File: src/rtl/buf_pkg.sv
// Shared constants for the flag FIFO buffer: default sizing and full-handling modes.
package buf_pkg;
  localparam int W_DEF      = 8;
  localparam int ADDR_W_DEF = 2;
  localparam int OVR_DROP   = 0;
  localparam int OVR_OLDEST = 1;
endpackage

File: src/rtl/fifo_ptr_ctrl.sv
// Pointer, count and overrun bookkeeping for the flag FIFO, plus status decode.
module fifo_ptr_ctrl
  import buf_pkg::*;
#(
  parameter int ADDR_W    = ADDR_W_DEF,
  parameter int AF_LEVEL  = 3,
  parameter int OVERWRITE = OVR_DROP
) (
  input  logic              clk,
  input  logic              reset,
  input  logic              set_flag,
  input  logic              clr_flag,
  input  logic              clr_ovr,
  output logic              wr_en,
  output logic [ADDR_W-1:0] wr_ptr,
  output logic [ADDR_W-1:0] rd_ptr,
  output logic [ADDR_W:0]   count,
  output logic              empty,
  output logic              full,
  output logic              almost_full,
  output logic              overrun
);
  localparam logic [ADDR_W:0] C_DEPTH = (ADDR_W+1)'(1 << ADDR_W);
  localparam logic [ADDR_W:0] C_AF    = (ADDR_W+1)'(AF_LEVEL);
  localparam bit C_OLDEST = (OVERWRITE == OVR_OLDEST);

  logic [ADDR_W-1:0] r_wr_ptr;
  logic [ADDR_W-1:0] r_rd_ptr;
  logic [ADDR_W:0]   r_count;
  logic              r_overrun;

  logic w_empty, w_full, w_pop, w_wr, w_ovr_evt, w_rd_adv;

  assign w_empty   = (r_count == '0);
  assign w_full    = (r_count == C_DEPTH);
  assign w_pop     = clr_flag && !w_empty;
  // A pop in the same cycle frees the slot, so a full buffer then accepts the write cleanly.
  assign w_ovr_evt = set_flag && w_full && !w_pop;
  assign w_wr      = set_flag && (!w_ovr_evt || C_OLDEST);
  assign w_rd_adv  = w_pop || (w_ovr_evt && C_OLDEST);

  always_ff @(posedge clk or posedge reset) begin
    if (reset) begin
      r_wr_ptr  <= '0;
      r_rd_ptr  <= '0;
      r_count   <= '0;
      r_overrun <= 1'b0;
    end else begin
      if (w_wr)
        r_wr_ptr <= r_wr_ptr + 1'b1;
      if (w_rd_adv)
        r_rd_ptr <= r_rd_ptr + 1'b1;
      if (w_wr && !w_rd_adv)
        r_count <= r_count + 1'b1;
      else if (w_rd_adv && !w_wr)
        r_count <= r_count - 1'b1;
      if (w_ovr_evt)
        r_overrun <= 1'b1;
      else if (clr_ovr)
        r_overrun <= 1'b0;
    end
  end

  assign wr_en       = w_wr;
  assign wr_ptr      = r_wr_ptr;
  assign rd_ptr      = r_rd_ptr;
  assign count       = r_count;
  assign empty       = w_empty;
  assign full        = w_full;
  assign almost_full = (r_count >= C_AF);
  assign overrun     = r_overrun;
endmodule

File: src/rtl/flag_fifo_buf.sv
// Multi-entry flag buffer between a byte producer and a consumer; show-ahead head on dout.
module flag_fifo_buf
  import buf_pkg::*;
#(
  parameter int W         = W_DEF,
  parameter int ADDR_W    = ADDR_W_DEF,
  parameter int AF_LEVEL  = 3,
  parameter int OVERWRITE = OVR_DROP
) (
  input  logic          clk,
  input  logic          reset,
  input  logic          set_flag,
  input  logic [W-1:0]  din,
  input  logic          clr_flag,
  input  logic          clr_ovr,
  output logic [W-1:0]  dout,
  output logic          flag,
  output logic          empty,
  output logic          full,
  output logic          almost_full,
  output logic [ADDR_W:0] count,
  output logic          overrun
);
  localparam int DEPTH = 1 << ADDR_W;

  logic [W-1:0]      r_mem [DEPTH];
  logic              w_wr_en;
  logic [ADDR_W-1:0] w_wr_ptr;
  logic [ADDR_W-1:0] w_rd_ptr;
  logic              w_empty;

  fifo_ptr_ctrl #(
    .ADDR_W    (ADDR_W),
    .AF_LEVEL  (AF_LEVEL),
    .OVERWRITE (OVERWRITE)
  ) u_ctrl (
    .clk         (clk),
    .reset       (reset),
    .set_flag    (set_flag),
    .clr_flag    (clr_flag),
    .clr_ovr     (clr_ovr),
    .wr_en       (w_wr_en),
    .wr_ptr      (w_wr_ptr),
    .rd_ptr      (w_rd_ptr),
    .count       (count),
    .empty       (w_empty),
    .full        (full),
    .almost_full (almost_full),
    .overrun     (overrun)
  );

  // Storage is deliberately left out of reset; dout is masked while empty instead.
  always_ff @(posedge clk) begin
    if (w_wr_en)
      r_mem[w_wr_ptr] <= din;
  end

  assign dout  = w_empty ? '0 : r_mem[w_rd_ptr];
  assign empty = w_empty;
  assign flag  = !w_empty;
endmodule

File: config.mk
export PLATFORM = asap7
export DESIGN_NAME = flag_fifo_buf
export DESIGN_NICKNAME = d
export VERILOG_FILES = /design/src/rtl/buf_pkg.sv /design/src/rtl/fifo_ptr_ctrl.sv /design/src/rtl/flag_fifo_buf.sv
export SDC_FILE = /design/constraint.sdc
export NUM_CORES = 1
export LEC_CHECK = 0
export ABC_CLOCK_PERIOD_IN_PS = 314
export BUFFER_PORTS_ARGS = -buffer_cell BUFx2_ASAP7_75t_R
export CAP_MARGIN = 25
export CORE_UTILIZATION = 55
export CORNER = BC
export CTS_CLUSTER_DIAMETER = 8
export DETAILED_ROUTE_END_ITERATION = 8
export PLACE_DENSITY = 0.74
export SYNTH_ARGS = -nofsm -noshare
export SYNTH_HDL_FRONTEND = slang
export SYNTH_SLANG_ARGS = --single-unit
File: constraint.sdc
# times in ps, capacitances in fF
create_clock -name clk -period 314 [get_ports clk]
set_input_delay 31.4 -clock clk [delete_from_list [all_inputs] [get_ports clk]]
set_output_delay 31.4 -clock clk [all_outputs]
set_load 1 [all_outputs]
File: asap7_excerpts/config.mk
# Some lines of asap7/config.mk
# A value set with ?= is a default, which the design's own settings replace.
export DONT_USE_CELLS          = *x1p*_ASAP7* *xp*_ASAP7*
export DONT_USE_CELLS          += SDF* ICG*
export PLACE_DENSITY ?= 0.60
export MIN_ROUTING_LAYER       ?= M2
export MIN_CLK_ROUTING_LAYER   ?= M4
export MAX_ROUTING_LAYER       ?= M7
File: asap7_excerpts/tech.lef
# Some lines of asap7/lef/asap7_tech_1x_201209.lef
LAYER M2
  TYPE ROUTING ;
  DIRECTION HORIZONTAL ;
  WIDTH 0.018 ;
  PITCH 0.045 0.036 ;
END M2
LAYER M3
  TYPE ROUTING ;
  DIRECTION VERTICAL ;
  PITCH 0.036 ;
  WIDTH 0.018 ;
END M3
LAYER M4
  TYPE ROUTING ;
  DIRECTION HORIZONTAL ;
  PITCH 0.048 ;
  WIDTH 0.024 ;
END M4
LAYER M5
  TYPE ROUTING ;
  DIRECTION VERTICAL ;
  PITCH 0.048 ;
  WIDTH 0.024 ;
END M5
LAYER M6
  TYPE ROUTING ;
  DIRECTION HORIZONTAL ;
  PITCH 0.064 ;
  WIDTH 0.032 ;
END M6
LAYER M7
  TYPE ROUTING ;
  DIRECTION VERTICAL ;
  PITCH 0.064 ;
  WIDTH 0.032 ;
  TYPE ROUTING ;
  DIRECTION VERTICAL ;
END M7
# Some lines of asap7/lef/asap7sc7p5t_28_R_1x_220121a.lef
SITE asap7sc7p5t
  CLASS CORE ;
  SIZE 0.054 BY 0.270 ;
END asap7sc7p5t
File: asap7_excerpts/setRC.tcl
# Some lines of asap7/setRC.tcl
# kohm/um and fF/um, for estimates until the routed wires are extracted.
set_layer_rc -layer M2 -resistance 4.62311E-02 -capacitance 1.84542E-01
set_layer_rc -layer M3 -resistance 3.63251E-02 -capacitance 1.53955E-01
set_layer_rc -layer M4 -resistance 2.03083E-02 -capacitance 1.89434E-01
set_layer_rc -layer M5 -resistance 1.93005E-02 -capacitance 1.71593E-01
set_layer_rc -layer M6 -resistance 1.18619E-02 -capacitance 1.76146E-01
set_layer_rc -layer M7 -resistance 1.25311E-02 -capacitance 1.47030E-01
set_wire_rc -signal -resistance 3.23151E-02 -capacitance 1.73323E-01
set_wire_rc -clock -resistance 5.13971E-02 -capacitance 1.44549E-01
File: asap7_excerpts/cells.lib
/* An excerpt, not the whole library; the values are those that the flow read. Cells: for some kinds
   of gate, the type with the most instances after synthesis of the first run. Some cells of the
   worst setup path after layout of the first run are included. Delay tables are given for some arcs
   of that path. The other tables are samples, cut to their first index points. All files have the
   units and conditions of the first. Other cells, attributes and tables are omitted. */
/* asap7/lib/NLDM/asap7sc7p5t_INVBUF_RVT_FF_nldm_220122.lib.gz */
library (asap7sc7p5t_INVBUF_RVT_FF_nldm_211120) {
  delay_model : table_lookup;
  capacitive_load_unit (1,ff);
  leakage_power_unit : "1pW";
  time_unit : "1ps";
  voltage_unit : "1V";
  nom_temperature : 0;
  nom_voltage : 0.77;
  operating_conditions (PVT_0P77V_0C) {
    process : 1;
    temperature : 0;
    voltage : 0.77;
  }
  lu_table_template (delay_template_7x7_x1) {
    variable_1 : input_net_transition;
    variable_2 : total_output_net_capacitance;
  }
  cell (BUFx2_ASAP7_75t_R) {
    area : 0.0729;
    pin (Y) {
      direction : output;
      function : "A";
      max_capacitance : 92.16;
      timing () {
        related_pin : "A";
        timing_sense : positive_unate;
        timing_type : combinational;
        cell_fall (delay_template_7x7_x1) {
          index_1 ("5, 10, 20, 40, 80, 160, 320");
          index_2 ("1.44, 2.88, 5.76, 11.52, 23.04, 46.08, 92.16");
          values ( \
            "13.3951, 15.6055, 19.421, 26.363, 39.8217, 66.6058, 120.096", \
            "15.033, 17.2451, 21.0313, 27.9712, 41.4448, 68.2199, 121.71", \
            "18.1586, 20.3794, 24.1683, 31.066, 44.5322, 71.325, 124.821", \
            "22.9131, 25.2633, 29.1814, 36.1697, 49.6531, 76.4239, 129.922", \
            "29.5341, 32.0679, 36.0939, 43.2757, 56.7233, 83.4518, 136.725", \
            "38.7051, 41.5085, 45.8997, 53.2235, 66.7106, 93.3994, 146.873", \
            "51.8613, 55.0698, 59.9474, 67.7138, 81.4166, 108.192, 161.789" \
          );
        }
      }
    }
    pin (A) {
      direction : input;
      capacitance : 0.577042;
      rise_capacitance : 0.577042;
      fall_capacitance : 0.576706;
    }
  }
  cell (INVx1_ASAP7_75t_R) {
    area : 0.04374;
    leakage_power () {
      value : 32.6162;
    }
    pin (Y) {
      direction : output;
      function : "!A";
      max_capacitance : 46.08;
    }
    pin (A) {
      direction : input;
      capacitance : 0.683716;
      rise_capacitance : 0.683678;
      fall_capacitance : 0.683716;
    }
  }
}
/* asap7/lib/NLDM/asap7sc7p5t_OA_RVT_FF_nldm_211120.lib.gz */
library (asap7sc7p5t_OA_RVT_FF_nldm_211120) {
  lu_table_template (delay_template_7x7_x1) {
    variable_1 : input_net_transition;
    variable_2 : total_output_net_capacitance;
  }
  cell (OA21x2_ASAP7_75t_R) {
    area : 0.10206;
    pin (Y) {
      direction : output;
      function : "(A1 * B) + (A2 * B)";
      max_capacitance : 92.16;
      timing () {
        related_pin : "A1";
        timing_sense : positive_unate;
        timing_type : combinational;
        cell_fall (delay_template_7x7_x1) {
          index_1 ("5, 10, 20, 40, 80, 160, 320");
          index_2 ("1.44, 2.88, 5.76, 11.52, 23.04, 46.08, 92.16");
          values ( \
            "16.9888, 19.4744, 23.5925, 30.8285, 44.4644, 71.2803, 124.764", \
            "18.0556, 20.5361, 24.6566, 31.9028, 45.534, 72.3642, 125.871", \
            "20.2547, 22.7275, 26.8179, 34.0033, 47.6281, 74.5127, 127.923", \
            "23.7309, 26.284, 30.5035, 37.8566, 51.5199, 78.3427, 131.831", \
            "29.0106, 31.7012, 36.047, 43.5237, 57.2979, 84.1206, 137.581", \
            "36.7434, 39.6477, 44.2654, 51.9074, 65.7758, 92.7177, 146.326", \
            "48.0763, 51.3305, 56.2412, 64.256, 78.4745, 105.434, 158.912" \
          );
        }
      }
    }
    pin (A1) {
      direction : input;
      capacitance : 0.618357;
      rise_capacitance : 0.61012;
      fall_capacitance : 0.618357;
    }
    pin (A2) {
      direction : input;
      capacitance : 0.64849;
      rise_capacitance : 0.64849;
      fall_capacitance : 0.648421;
    }
    pin (B) {
      direction : input;
      capacitance : 0.636321;
      rise_capacitance : 0.636321;
      fall_capacitance : 0.629252;
    }
  }
}
/* asap7/lib/NLDM/asap7sc7p5t_SIMPLE_RVT_FF_nldm_211120.lib.gz */
library (asap7sc7p5t_SIMPLE_RVT_FF_nldm_250407) {
  cell (NAND2x1_ASAP7_75t_R) {
    area : 0.08748;
    cell_leakage_power : 73.0228;
    leakage_power () {
      value : 73.0228;
    }
    pin (Y) {
      direction : output;
      function : "(!A) + (!B)";
      max_capacitance : 46.08;
    }
    pin (A) {
      direction : input;
      capacitance : 1.07898;
      rise_capacitance : 1.07898;
      fall_capacitance : 1.04531;
    }
    pin (B) {
      direction : input;
      capacitance : 1.08055;
      rise_capacitance : 1.07894;
      fall_capacitance : 1.08055;
    }
  }
}
/* asap7/lib/NLDM/asap7sc7p5t_SEQ_RVT_FF_nldm_220123.lib */
library (asap7sc7p5t_SEQ_RVT_FF_nldm_220123) {
  lu_table_template (delay_template_7x7) {
    variable_1 : input_net_transition;
    variable_2 : total_output_net_capacitance;
  }
  power_lut_template (passive_power_template_7x1) {
    variable_1 : input_transition_time;
  }
  cell (DFFASRHQNx1_ASAP7_75t_R) {
    area : 0.37908;
    pin (QN) {
      direction : output;
      function : "IQN";
      max_capacitance : 46.08;
      timing () {
        related_pin : "CLK";
        timing_sense : non_unate;
        timing_type : rising_edge;
        cell_rise (delay_template_7x7) {
          index_1 ("5, 10, 20, 40, 80, 160, 320");
          index_2 ("0.72, 1.44, 2.88, 5.76, 11.52, 23.04, 46.08");
          values ( \
            "36.9439, 40.4758, 46.3054, 55.9834, 72.4464, 103.23, 163.707", \
            "38.459, 42.001, 47.8334, 57.5094, 74.0094, 104.727, 165.441", \
            "41.1668, 44.7092, 50.5411, 60.2201, 76.7139, 107.432, 168.159", \
            "45.1073, 48.6359, 54.4694, 64.1477, 80.6348, 111.372, 172.001", \
            "50.24, 53.786, 59.6159, 69.2883, 85.7843, 116.456, 177.253", \
            "56.9003, 60.432, 66.263, 75.9417, 92.3965, 123.158, 183.723", \
            "64.9872, 68.507, 74.3301, 83.9773, 100.474, 131.281, 191.669" \
          );
        }
      }
    }
    pin (CLK) {
      direction : input;
      capacitance : 0.503152;
      rise_capacitance : 0.503152;
      fall_capacitance : 0.502958;
    }
    pin (D) {
      direction : input;
      capacitance : 0.623429;
      rise_capacitance : 0.623429;
      fall_capacitance : 0.620511;
    }
    pin (RESETN) {
      direction : input;
      capacitance : 0.802909;
      rise_capacitance : 0.802909;
      fall_capacitance : 0.800303;
    }
    pin (SETN) {
      direction : input;
      capacitance : 1.16446;
      rise_capacitance : 1.16211;
      fall_capacitance : 1.16446;
    }
    ff (IQN,IQNN) {
      clear : "!SETN";
      clocked_on : "CLK";
      next_state : "!D";
      preset : "!RESETN";
    }
  }
  cell (DFFHQNx1_ASAP7_75t_R) {
    area : 0.2916;
    leakage_power () {
      value : 150.698;
    }
    pin (QN) {
      direction : output;
      function : "IQN";
      max_capacitance : 46.08;
    }
    pin (CLK) {
      direction : input;
      capacitance : 0.52201;
      rise_capacitance : 0.517449;
      fall_capacitance : 0.52201;
      internal_power () {
        when : "(!D * !QN)";
        fall_power (passive_power_template_7x1) {
          index_1 ("5, 10");
          values ( \
            "0.729938, 0.724046" \
          );
        }
      }
    }
    pin (D) {
      direction : input;
      capacitance : 0.62135;
      rise_capacitance : 0.62135;
      fall_capacitance : 0.619256;
    }
    ff (IQN,IQNN) {
      clocked_on : "CLK";
      next_state : "!D";
    }
  }
}
* Use of the excerpt's cells after synthesis of the first run *
instances and area
  cell                           number  total area (sq um)
  NAND2x1                        35      3.062
  DFFHQNx1                       32      9.331
  INVx1                          27      1.181
  OA21x2                         25      2.552
  DFFASRHQNx1                    8       3.033
  BUFx2                          6       0.437
  types not in the excerpt (21)  91      9.973
  all cells                      224     29.568

* Slew, load and delay along the final worst setup path of the first run *
Extracted parasitics: loads include the wires, and delays are computed at the effective capacitance, not at the whole load.

launch
  path kind = register -> output
  launch clock arrival = 38.6 ps

arc by arc
  cell         arc        edge in and out  wire delay to the input (ps)  input transition (ps)  fanout  load capacitance (fF)  cell delay (ps)  output arrival (ps)
  DFFASRHQNx1  CLK -> QN  rise -> rise     0.0                           26.5                   9       6.00                   62.0             100.5
  INVx1        A -> Y     rise -> fall     0.2                           46.1                   10      7.78                   32.9             133.7
  OA211x2      C -> Y     fall -> fall     1.7                           48.6                   1       0.88                   40.5             175.9
  OA21x2       A1 -> Y    fall -> fall     0.1                           10.2                   1       0.68                   16.8             192.8
  BUFx2        A -> Y     fall -> fall     0.1                           6.6                    1       1.19                   13.5             206.3

end of the path
  arrival = 206.5 ps
  data required time = 282.6 ps
  path slack = 76.1 ps

==> flow_metrics.env, run 1 <==
export IMPL_wl_per_cell_um=1.63
export IMPL_drv_slew=0
export IMPL_max_cap_violations=0
export IMPL_vias=1957
export IMPL_clock_latency_ps=39
export IMPL_initial_core_util_pct=57.8
export IMPL_drcViolationCount=0
export IMPL_dpl_cell_count=298
export IMPL_critPathMaxFanout=10
export IMPL_wl_m2_um=207
export IMPL_clockBufferDepth=2
export IMPL_tightest_slew_ps=111
export IMPL_place_hpwl_um=346
export IMPL_port_buffers=28
export IMPL_routed_via_density=6.37
export IMPL_gp_congestion=0.515
export IMPL_ys_seq_area_share_pct=41.8
export IMPL_r2r_setup_slack_ps=124
export IMPL_cp_top_family="flip-flops"
export IMPL_io_pins=29
export IMPL_ys_warn_count=1
export IMPL_fin_util_pct=64.6
export IMPL_multi_input_area_um2=14.4
export IMPL_synth_top_area_share_pct=31.6
export IMPL_path_buf_inv=2
export IMPL_avgSynthCellArea_um2=0.132
export IMPL_die_height_um=9.33
export IMPL_cp_slowest_cell="DFFASRHQNx1"
export IMPL_firstDrtPassIters=3
export IMPL_pre_cts_ws_ps=123
export IMPL_synth_ff_type="DFFHQNx1"
export IMPL_clock_fmax_ghz=4.20
export IMPL_period_minus_slack_ps=238
export IMPL_drt_initial_drc_count=24
export IMPL_yosys_top_cells_area="DFFHQNx1, NAND2x1, DFFASRHQNx1"
export IMPL_endpoint_kind="output port"
export IMPL_grt_pass1_vias=1761
export IMPL_cts_max_level=2
export IMPL_setup_slack_ps=76.1
export IMPL_setup_tns_ps=0
export IMPL_num_rows=26
export IMPL_ys_seq_elements=40
export IMPL_synthesis_instances=224
export IMPL_ff_latch_area_um2=12.4
export IMPL_synth_area_um2=29.6
export IMPL_postRouteAntennaNets=0
export IMPL_area_growth_pct=11.8
export IMPL_max_stage_delay_ps=62
export IMPL_ff2ff_path_depth=4
export IMPL_fillers=289
export IMPL_grt_pass1_wl_um=814
export IMPL_cts_root_buf="BUFx2"
export IMPL_cp_cell_sequence="INVx1 -> OA211x2 -> OA21x2 -> BUFx2"
export IMPL_chipWidth_um=9.33
export IMPL_setup_worst_path_start="u_ctrl.rd_ptr[0]"
export IMPL_critPathArrivalTime_ps=206
export IMPL_crit_type="reg2out"
export IMPL_tritoncts="built"
export IMPL_reg2reg_from="u_ctrl.count[1]"
export IMPL_core_um2=51.2
export IMPL_yosys_top_cells_count="NAND2x1, DFFHQNx1, INVx1"
export IMPL_numCtsBuffers=5
export IMPL_drive_gt1_share_pct=43.5
export IMPL_power_leakage_nw=18.9
export IMPL_grt_max_degree=34
export IMPL_cts_reportedPaths_clkPinSlew_ps=27
export IMPL_insertedDiodeCount=0
export IMPL_cts_setup_buffers=0
export IMPL_die_area_um2=87.1
export IMPL_grt_overflow=0
export IMPL_powerDensity_nw_per_um2=33300
export IMPL_synth_top_cell_by_area="DFFHQNx1"
export IMPL_dpl_cell_area_um2=32.0
export IMPL_wl_m3_um=234
export IMPL_clock_sink_count=40
export IMPL_maxSlewHeadroom_pct=65.4
export IMPL_synth_most_common_cell="NAND2x1"
export IMPL_worstReg2RegEnd="u_ctrl.rd_ptr[1]"
export IMPL_fin_skew_ps=3.41
export IMPL_rsz0062_at_grt="no"
export IMPL_worstSetupEndpoint="dout[3]"
export IMPL_wl_m4_um=40
export IMPL_final_area_um2=33.1
export IMPL_peakVddDrop_uv=5410
export IMPL_synthArstFlopShare_pct=20.0
export IMPL_outcome="complete, no violations"
export IMPL_yosys_cell_types_count=27
export IMPL_period_share_pct=75.8
export IMPL_grt_usage_pct=7.33
export IMPL_nets=267
export IMPL_worstPathRequired_ps=283
export IMPL_layout_cells_non_filler=307
export IMPL_finalSetupViolCount=0
export IMPL_setup_worst_path_start_class="flip-flop"
export IMPL_hp_class="in2reg"
export IMPL_hold_viol=0
export IMPL_wl_um=500
export IMPL_path_depth=4
[worst reg2reg max path: stages, from the launching register on]
cell and delay (ps):
DFFASRHQNx1 65, AND2x4 27, NAND2x1 33, AND3x1 30, XNOR2x2 23
[what timing repair did]
action	CTS	global route
resized for setup	0	0
hold buffers	1	0
hold endpoints to repair	8	0
[routing by layer]
metal / vias to the layer above / track usage, % / part of all wire [%]
M1: 799 / - / -
M2: 1048 / 17.7 / 41
M3: 88 / 13.4 / 47
M4: 22 / 2.48 / 8.0
M5: 0 / 2.35 / 3.6
M6: 0 / 0 / 0
M7: - / 0 / 0
[report_power, final]
group          total [mW]  switching, mW  internal [mW]
Combinational       0.542          0.243          0.299
Sequential          0.416         0.0676          0.348
Clock               0.141         0.0657         0.0755
[per-stage QoR]
step / power, mW / hold slack [ps]
6_report: 1.10 / 3.93
5_1_grt: 1.14 / 3.69
4_1_cts: 1.10 / 3.34
3_5_place_dp: 0.967 / 42.7
3_3_place_gp: 0.965 / 41.7
2_1_floorplan: 0.894 / 28.7
[flip-flops by register name, summed over array words and instances, names as in the netlist]
register / count
r_mem: 32
u_ctrl.count: 3
u_ctrl.rd_ptr: 2
u_ctrl.wr_ptr: 2
u_ctrl.overrun: 1
[kinds of logic after synthesis]
group / after synthesis / synth area share, %
other: 1 / 0.148
xor gates and xnor gates: 5 / 2.71
buffers and inverters: 42 / 9.32
DFF: 40 / 41.8
and+or+nand+nor: 66 / 20.2
AOI/OAI and AO/OA: 70 / 25.8
[how the worst min path moves through the flow]
stage | cells past startpoint | slack [ps] | start | endpoint
final | 3 | 4 | clr_ovr | u_ctrl.overrun
after CTS | 3 | 3 | clr_ovr | u_ctrl.overrun
after floorplan | 1 | 29 | reset | u_ctrl.count[0]
after global placement | 2 | 42 | reset | u_ctrl.rd_ptr[1]
after detailed placement | 2 | 43 | reset | u_ctrl.rd_ptr[1]
after global routing | 3 | 4 | clr_ovr | u_ctrl.overrun
[cell usage in the layout (no fill, tap or decap), types with 3 or more instances in the layout]
master	synthesis	final
AND3x1	20	20
BUFx2	6	35
NAND2x1	35	35
AO21x2	16	16
OA21x2	25	25
DFFASRHQNx1	8	8
OAI21x1	3	3
OA211x2	19	19
XNOR2x2	5	5
INVx1	27	27
DFFHQNx1	32	32
TIEHIx1	1	8
[cell type report]
cell class              instances  share of cell area (%)
clock buffers                   8                    3.00
multi-input cells             141                    43.6
tie cells                       8                    1.06
well taps                      52                    4.59
flip-flops and latches         40                    37.4
inverters                      28                    3.75
repair buffers                 30                    6.66
Note: power is estimated with default switching activity, not from simulation.
==> inputs of run 2 (changes only) <==
--- a/config.mk
+++ b/config.mk
@@ -5,14 +5,14 @@
 export SDC_FILE = /design/constraint.sdc
 export NUM_CORES = 1
 export LEC_CHECK = 0
-export ABC_CLOCK_PERIOD_IN_PS = 314
+export ABC_CLOCK_PERIOD_IN_PS = 210
 export BUFFER_PORTS_ARGS = -buffer_cell BUFx2_ASAP7_75t_R
 export CAP_MARGIN = 25
-export CORE_UTILIZATION = 55
+export CORE_UTILIZATION = 52
 export CORNER = BC
 export CTS_CLUSTER_DIAMETER = 8
 export DETAILED_ROUTE_END_ITERATION = 8
-export PLACE_DENSITY = 0.74
+export PLACE_DENSITY = 0.73
 export SYNTH_ARGS = -nofsm -noshare
 export SYNTH_HDL_FRONTEND = slang
 export SYNTH_SLANG_ARGS = --single-unit
==> constraint.sdc (replaced) <==
# times in ps, capacitances in fF
create_clock -name clk -period 210 [get_ports clk]
set_input_delay 21 -clock clk [delete_from_list [all_inputs] [get_ports clk]]
set_output_delay 21 -clock clk [all_outputs]
set_load 1 [all_outputs]
==> flow_metrics.env, run 2 (synthesis gave the netlist of run 1 again) <==
export IMPL_io_pins=29
export IMPL_place_hpwl_um=342
export IMPL_rsz0062_at_grt="no"
export IMPL_firstDrtPassIters=4
export IMPL_clock_latency_ps=40
export IMPL_die_area_um2=91.0
export IMPL_grt_max_degree=27
export IMPL_initial_core_util_pct=54.0
export IMPL_fin_skew_ps=3.08
export IMPL_hold_viol=0
export IMPL_drt_initial_drc_count=16
export IMPL_setup_worst_path_start_class="flip-flop"
export IMPL_setup_tns_ps=0
export IMPL_power_leakage_nw=19.5
export IMPL_clockBufferDepth=2
export IMPL_insertedDiodeCount=0
export IMPL_endpoint_kind="output port"
export IMPL_cp_slowest_cell="DFFASRHQNx1"
export IMPL_period_minus_slack_ps=204
export IMPL_gp_congestion=0.516
export IMPL_cts_max_level=2
export IMPL_cp_cell_sequence="BUFx6f -> NAND2x1 -> OA211x2 -> OA21x2 -> BUFx2"
export IMPL_reg2reg_from="u_ctrl.count[0]"
export IMPL_hp_class="in2reg"
export IMPL_powerDensity_nw_per_um2=47400
export IMPL_vias=2033
export IMPL_top_register="r_mem"
export IMPL_wl_per_cell_um=1.55
export IMPL_grt_pass1_wl_um=851
export IMPL_drv_slew=0
export IMPL_grt_pass1_vias=1909
export IMPL_drive_gt1_share_pct=47.2
export IMPL_ff_latch_area_um2=12.4
export IMPL_wl_um=500
export IMPL_tritoncts="built"
export IMPL_outcome="complete, no violations"
export IMPL_core_um2=54.7
export IMPL_tightest_slew_ps=109
export IMPL_clock_fmax_ghz=4.90
export IMPL_worstReg2RegEnd="r_mem[0][7]"
export IMPL_cts_root_buf="BUFx2"
export IMPL_nets=281
export IMPL_fin_hold_ws_ps=4.10
export IMPL_numCtsBuffers=5
export IMPL_grt_overflow=0
export IMPL_port_buffers=28
export IMPL_routed_via_density=6.29
export IMPL_peakVddDrop_uv=9460
export IMPL_critPathArrivalTime_ps=183
export IMPL_ff2ff_path_depth=4
export IMPL_critPathMaxFanout=26
export IMPL_largest_reg_flops=32
export IMPL_worstPathRequired_ps=189
export IMPL_worstSetupEndpoint="dout[5]"
export IMPL_grt_usage_pct=7.41
export IMPL_chipWidth_um=9.54
export IMPL_maxSlewHeadroom_pct=65.8
export IMPL_multi_input_area_um2=14.5
export IMPL_max_cap_violations=0
export IMPL_crit_type="reg2out"
export IMPL_clock_sink_count=40
export IMPL_drcViolationCount=0
export IMPL_postRouteAntennaNets=0
export IMPL_finalSetupViolCount=0
export IMPL_setup_worst_path_start="u_ctrl.rd_ptr[1]"
export IMPL_layout_commonest_cell="BUFx2"
export IMPL_r2r_setup_slack_ps=38
export IMPL_die_height_um=9.54
export IMPL_period_share_pct=97.1
export IMPL_final_area_um2=34.0
export IMPL_max_stage_delay_ps=49
export IMPL_final_cell_mix="BUFx2, NAND2x1, DFFHQNx1, INVx1, OA21x2"
export IMPL_hold_path_depth=3
export IMPL_dpl_cell_area_um2=32.4
export IMPL_num_rows=27
export IMPL_cts_reportedPaths_clkPinSlew_ps=28
export IMPL_fillers=318
export IMPL_p_total_mw=1.61
export IMPL_area_growth_pct=15.0
-- run 2: worst min-delay path by stage --
stage / start / end
global route: clr_ovr / u_ctrl.overrun
detailed placement: reset / u_ctrl.rd_ptr[1]
finish: clr_flag / u_ctrl.rd_ptr[0]
global placement: reset / u_ctrl.rd_ptr[0]
CTS: clr_flag / u_ctrl.rd_ptr[0]
floorplan: reset / u_ctrl.count[0]
-- run 2: per-layer routing --
metal / GRT usage [%] / share of wire [%] / up-vias / wire length (µm)
M7: 0 / 0 / - / 0
M6: 0 / 0 / 0 / 0
M5: 2.26 / 2.8 / 0 / 14
M4: 2.85 / 9.0 / 20 / 45
M3: 13.4 / 48 / 95 / 239
M2: 17.9 / 40 / 1091 / 201
M1: - / - / 827 / -
-- run 2: what timing repair did --
action / in CTS / in global routing
resized for setup: 2 / 3
setup buffers: 0 / 0
hold buffers: 11 / 0
endpoints found under the setup margin: 8 / 8
hold endpoints to repair: 25 / 0
gates cloned: 0 / 0
-- run 2: report_power, final --
part / internal [mW] / switching, mW / leakage (nW)
Clock: 0.0507 / 0.102 / 0.435
Sequential: 0.521 / 0.0895 / 5.70
Combinational: 0.466 / 0.382 / 13.3
-- run 2: area by class of cell --
class | instances | share of cell area, %
Clock buffer | 6 | 1.42
Clock inverter | 2 | 0.515
Inverter | 28 | 3.69
Multi-Input combinational cell | 141 | 42.5
Sequential cell | 40 | 36.4
Tap cell | 54 | 4.63
Tie cell | 8 | 1.03
Timing Repair Buffer | 44 | 9.82
-- run 2: critical path, delay by kind of cell, from the launching register on --
kind                   cells  cell delay [ps]
buffers and inverters      2               39
and+or+nand+nor            1                8
AOI/OAI and AO/OA          2               43
DFF                        1               49
-- run 2: per-stage QoR --
step / worst slack [ps] / cells / utilization, %
2_1_floorplan: 48.4 / 231 / -
5_1_grt: 0.429 / 323 / 62.1
3_5_place_dp: 34.5 / 304 / 59.2
6_report: 6.05 / 323 / 62.1
4_1_cts: 0.0216 / 323 / 62.1
3_3_place_gp: 36.4 / 304 / 59.2
==> inputs of run 3 (changes only) <==
--- a/config.mk
+++ b/config.mk
@@ -5,14 +5,16 @@
 export SDC_FILE = /design/constraint.sdc
 export NUM_CORES = 1
 export LEC_CHECK = 0
+export ABC_AREA = 1
 export ABC_CLOCK_PERIOD_IN_PS = 210
 export BUFFER_PORTS_ARGS = -buffer_cell BUFx2_ASAP7_75t_R
-export CAP_MARGIN = 25
+export CAP_MARGIN = 20
 export CORE_UTILIZATION = 52
 export CORNER = BC
 export CTS_CLUSTER_DIAMETER = 8
 export DETAILED_ROUTE_END_ITERATION = 8
 export PLACE_DENSITY = 0.73
+export SKIP_LAST_GASP = 1
 export SYNTH_ARGS = -nofsm -noshare
 export SYNTH_HDL_FRONTEND = slang
 export SYNTH_SLANG_ARGS = --single-unit
==> flow_metrics.env, run 3 <==
export IMPL_endpoint_kind="output port"
export IMPL_grt_pass1_wl_um=798
export IMPL_max_cap_violations=0
export IMPL_outcome="complete, no violations"
export IMPL_final_cell_mix="BUFx2, NAND2x1, OAI21x1, AO21x1, DFFHQNx1"
export IMPL_synth_top_cell_by_area="DFFHQNx1"
export IMPL_yosys_cell_types_count=21
export IMPL_hold_path_depth=3
export IMPL_hp_start="clr_flag"
export IMPL_worstPathRequired_ps=189
export IMPL_initial_core_util_pct=53.5
export IMPL_postRouteAntennaNets=0
export IMPL_critPathMaxFanout=16
export IMPL_cts_root_buf="BUFx2"
export IMPL_layout_commonest_cell="BUFx2"
export IMPL_drcViolationCount=0
export IMPL_synth_top_area_share_pct=32.6
export IMPL_ff_latch_area_um2=12.4
export IMPL_wl_per_cell_um=1.53
export IMPL_period_minus_slack_ps=204
export IMPL_multi_input_area_um2=14.1
export IMPL_power_leakage_nw=18.1
export IMPL_rsz0062_at_grt="no"
export IMPL_wl_m3_um=244
export IMPL_wl_m4_um=21
export IMPL_ys_seq_elements=40
export IMPL_wl_m2_um=189
export IMPL_ys_seq_area_share_pct=43.2
export IMPL_clockBufferDepth=2
export IMPL_core_um2=53.5
export IMPL_area_growth_pct=17.9
export IMPL_cts_reportedPaths_clkPinSlew_ps=29
export IMPL_routed_via_density=6.02
export IMPL_hp_class="in2reg"
export IMPL_clock_fmax_ghz=4.89
export IMPL_grt_overflow=0
export IMPL_min_to="u_ctrl.count[2]"
export IMPL_clock_sink_count=40
export IMPL_critPathArrivalTime_ps=183
export IMPL_largest_reg_flops=32
export IMPL_synthesis_instances=198
export IMPL_cts_max_level=2
export IMPL_firstDrtPassIters=3
export IMPL_ys_warn_count=1
export IMPL_fin_util_pct=63.0
export IMPL_vias=1873
export IMPL_finalSetupViolCount=0
export IMPL_place_hpwl_um=360
export IMPL_crit_type="reg2out"
export IMPL_synth_area_um2=28.6
export IMPL_worstReg2RegEnd="r_mem[1][5]"
export IMPL_io_pins=29
export IMPL_drive_gt1_share_pct=30.0
export IMPL_r2r_setup_slack_ps=9
export IMPL_period_share_pct=97.3
export IMPL_port_buffers=28
export IMPL_num_rows=27
export IMPL_drv_slew=0
export IMPL_grt_pass1_vias=1803
export IMPL_yosys_top_cells_count="NAND2x1, OAI21x1, AO21x1, DFFHQNx1, INVx1"
export IMPL_gp_congestion=0.572
export IMPL_grt_max_degree=18
export IMPL_synth_most_common_cell="NAND2x1"
export IMPL_p_total_mw=1.67
export IMPL_numCtsBuffers=5
export IMPL_synth_ff_type="DFFHQNx1"
export IMPL_reg2reg_from="u_ctrl.count[0]"
export IMPL_top_register="r_mem"
export IMPL_wl_um=477
export IMPL_setup_tns_ps=0
export IMPL_drt_initial_drc_count=15
export IMPL_tritoncts="built"
export IMPL_clock_latency_ps=40
export IMPL_yosys_top_cells_area="DFFHQNx1, OAI21x1, NAND2x1"
export IMPL_synthArstFlopShare_pct=20.0
export IMPL_ff2ff_path_depth=7
export IMPL_setup_worst_path_start_class="flip-flop"
export IMPL_powerDensity_nw_per_um2=49400
export IMPL_die_area_um2=88.7
export IMPL_insertedDiodeCount=0
export IMPL_avgSynthCellArea_um2=0.145
export IMPL_nets=269
export IMPL_hold_viol=0
export IMPL_fillers=295
export IMPL_fin_skew_ps=4.42
export IMPL_grt_usage_pct=7.15
export IMPL_peakVddDrop_uv=8000
export IMPL_die_height_um=9.42
export IMPL_tightest_slew_ps=66.7
export IMPL_maxSlewHeadroom_pct=79.1
export IMPL_chipWidth_um=9.42
run 3: cell count changes after synthesis, moves of 5 or more:
cell     delta
OAI21x1    +33
AO21x1     +30
OA21x2     -25
OA211x2    -19
AND3x1     -18
AO21x2     -16
INVx1      -15
AOI21x1     +8
XOR2x2      +6
XNOR2x2     -5
run 3: cells by family (layout without fill, tap and decap cells):
kind of cell	after synthesis	count (layout)	share of synthesized area, %
xor gates and xnor gates	6	6	3.36
DFF	40	40	43.2
and+or+nand+nor	49	50	16.6
AOI/OAI and AO/OA	79	79	28.9
other	1	8	0.153
buffers and inverters	23	74	7.79
run 3: how the worst max path moves through the flow:
stage                startpoint     endpoint  cells past startpoint
2_1_floorplan   u_ctrl.count[0]  r_mem[3][6]                      8
3_3_place_gp    u_ctrl.count[1]  r_mem[2][2]                      7
3_5_place_dp    u_ctrl.count[1]  r_mem[2][2]                      7
4_1_cts         u_ctrl.count[1]      dout[5]                      5
5_1_grt        u_ctrl.rd_ptr[1]      dout[1]                      5
6_report       u_ctrl.rd_ptr[1]      dout[7]                      5
run 3: what timing repair did:
item,in CTS,in global routing
setup endpoints to repair,9,11
gates resized for setup,1,5
pin swaps,0,1
endpoints found under the hold margin,26,4
hold buffers,11,1
cloned,0,1
setup buffers,1,3
run 3: worst max-delay path, stage by stage (launching register included):
cell	delay, ps
DFFASRHQNx1	55
BUFx6f	21
AO21x1	20
AO21x1	18
AOI21x1	8
BUFx2	15
run 3: power breakdown:
part	total, mW	internal, mW	switching (mW)
combinational	0.857	0.416	0.442
sequential	0.667	0.546	0.121
clock	0.142	0.0438	0.0982
run 3: metal layers:
| layer | part of all wire (%) | global-route usage (%) | vias to the layer above |
|---|---|---|---|
| M1 | - | - | 766 |
| M2 | 40 | 14.9 | 1011 |
| M3 | 51 | 14.7 | 68 |
| M4 | 4.4 | 2.47 | 28 |
| M5 | 4.4 | 2.58 | 0 |
| M6 | 0 | 0 | 0 |
| M7 | 0 | 0 | - |
run 3: stage by stage:
step                      setup WS [ps]  hold WS (ps)  cells  area, µm²
after floorplan                    11.9          18.3    205       28.9
after CTS                        -0.154        0.0186    306       33.2
after global routing              0.938          5.66    311       33.8
after detailed placement           16.1          31.0    287       31.8
after global placement             18.6          31.4    287       31.8
final                              5.57          7.17    311       33.8
run 3: cell type report:
type                       instances  share of cell area, %
sequential                        40                   36.6
timing repair buffer              52                   12.0
tap                               54                   4.67
clock inverter                     2                  0.432
multi-input combinational        135                   41.9
inverter                          14                   2.07
clock buffer                       6                   1.30
tie                                8                   1.04
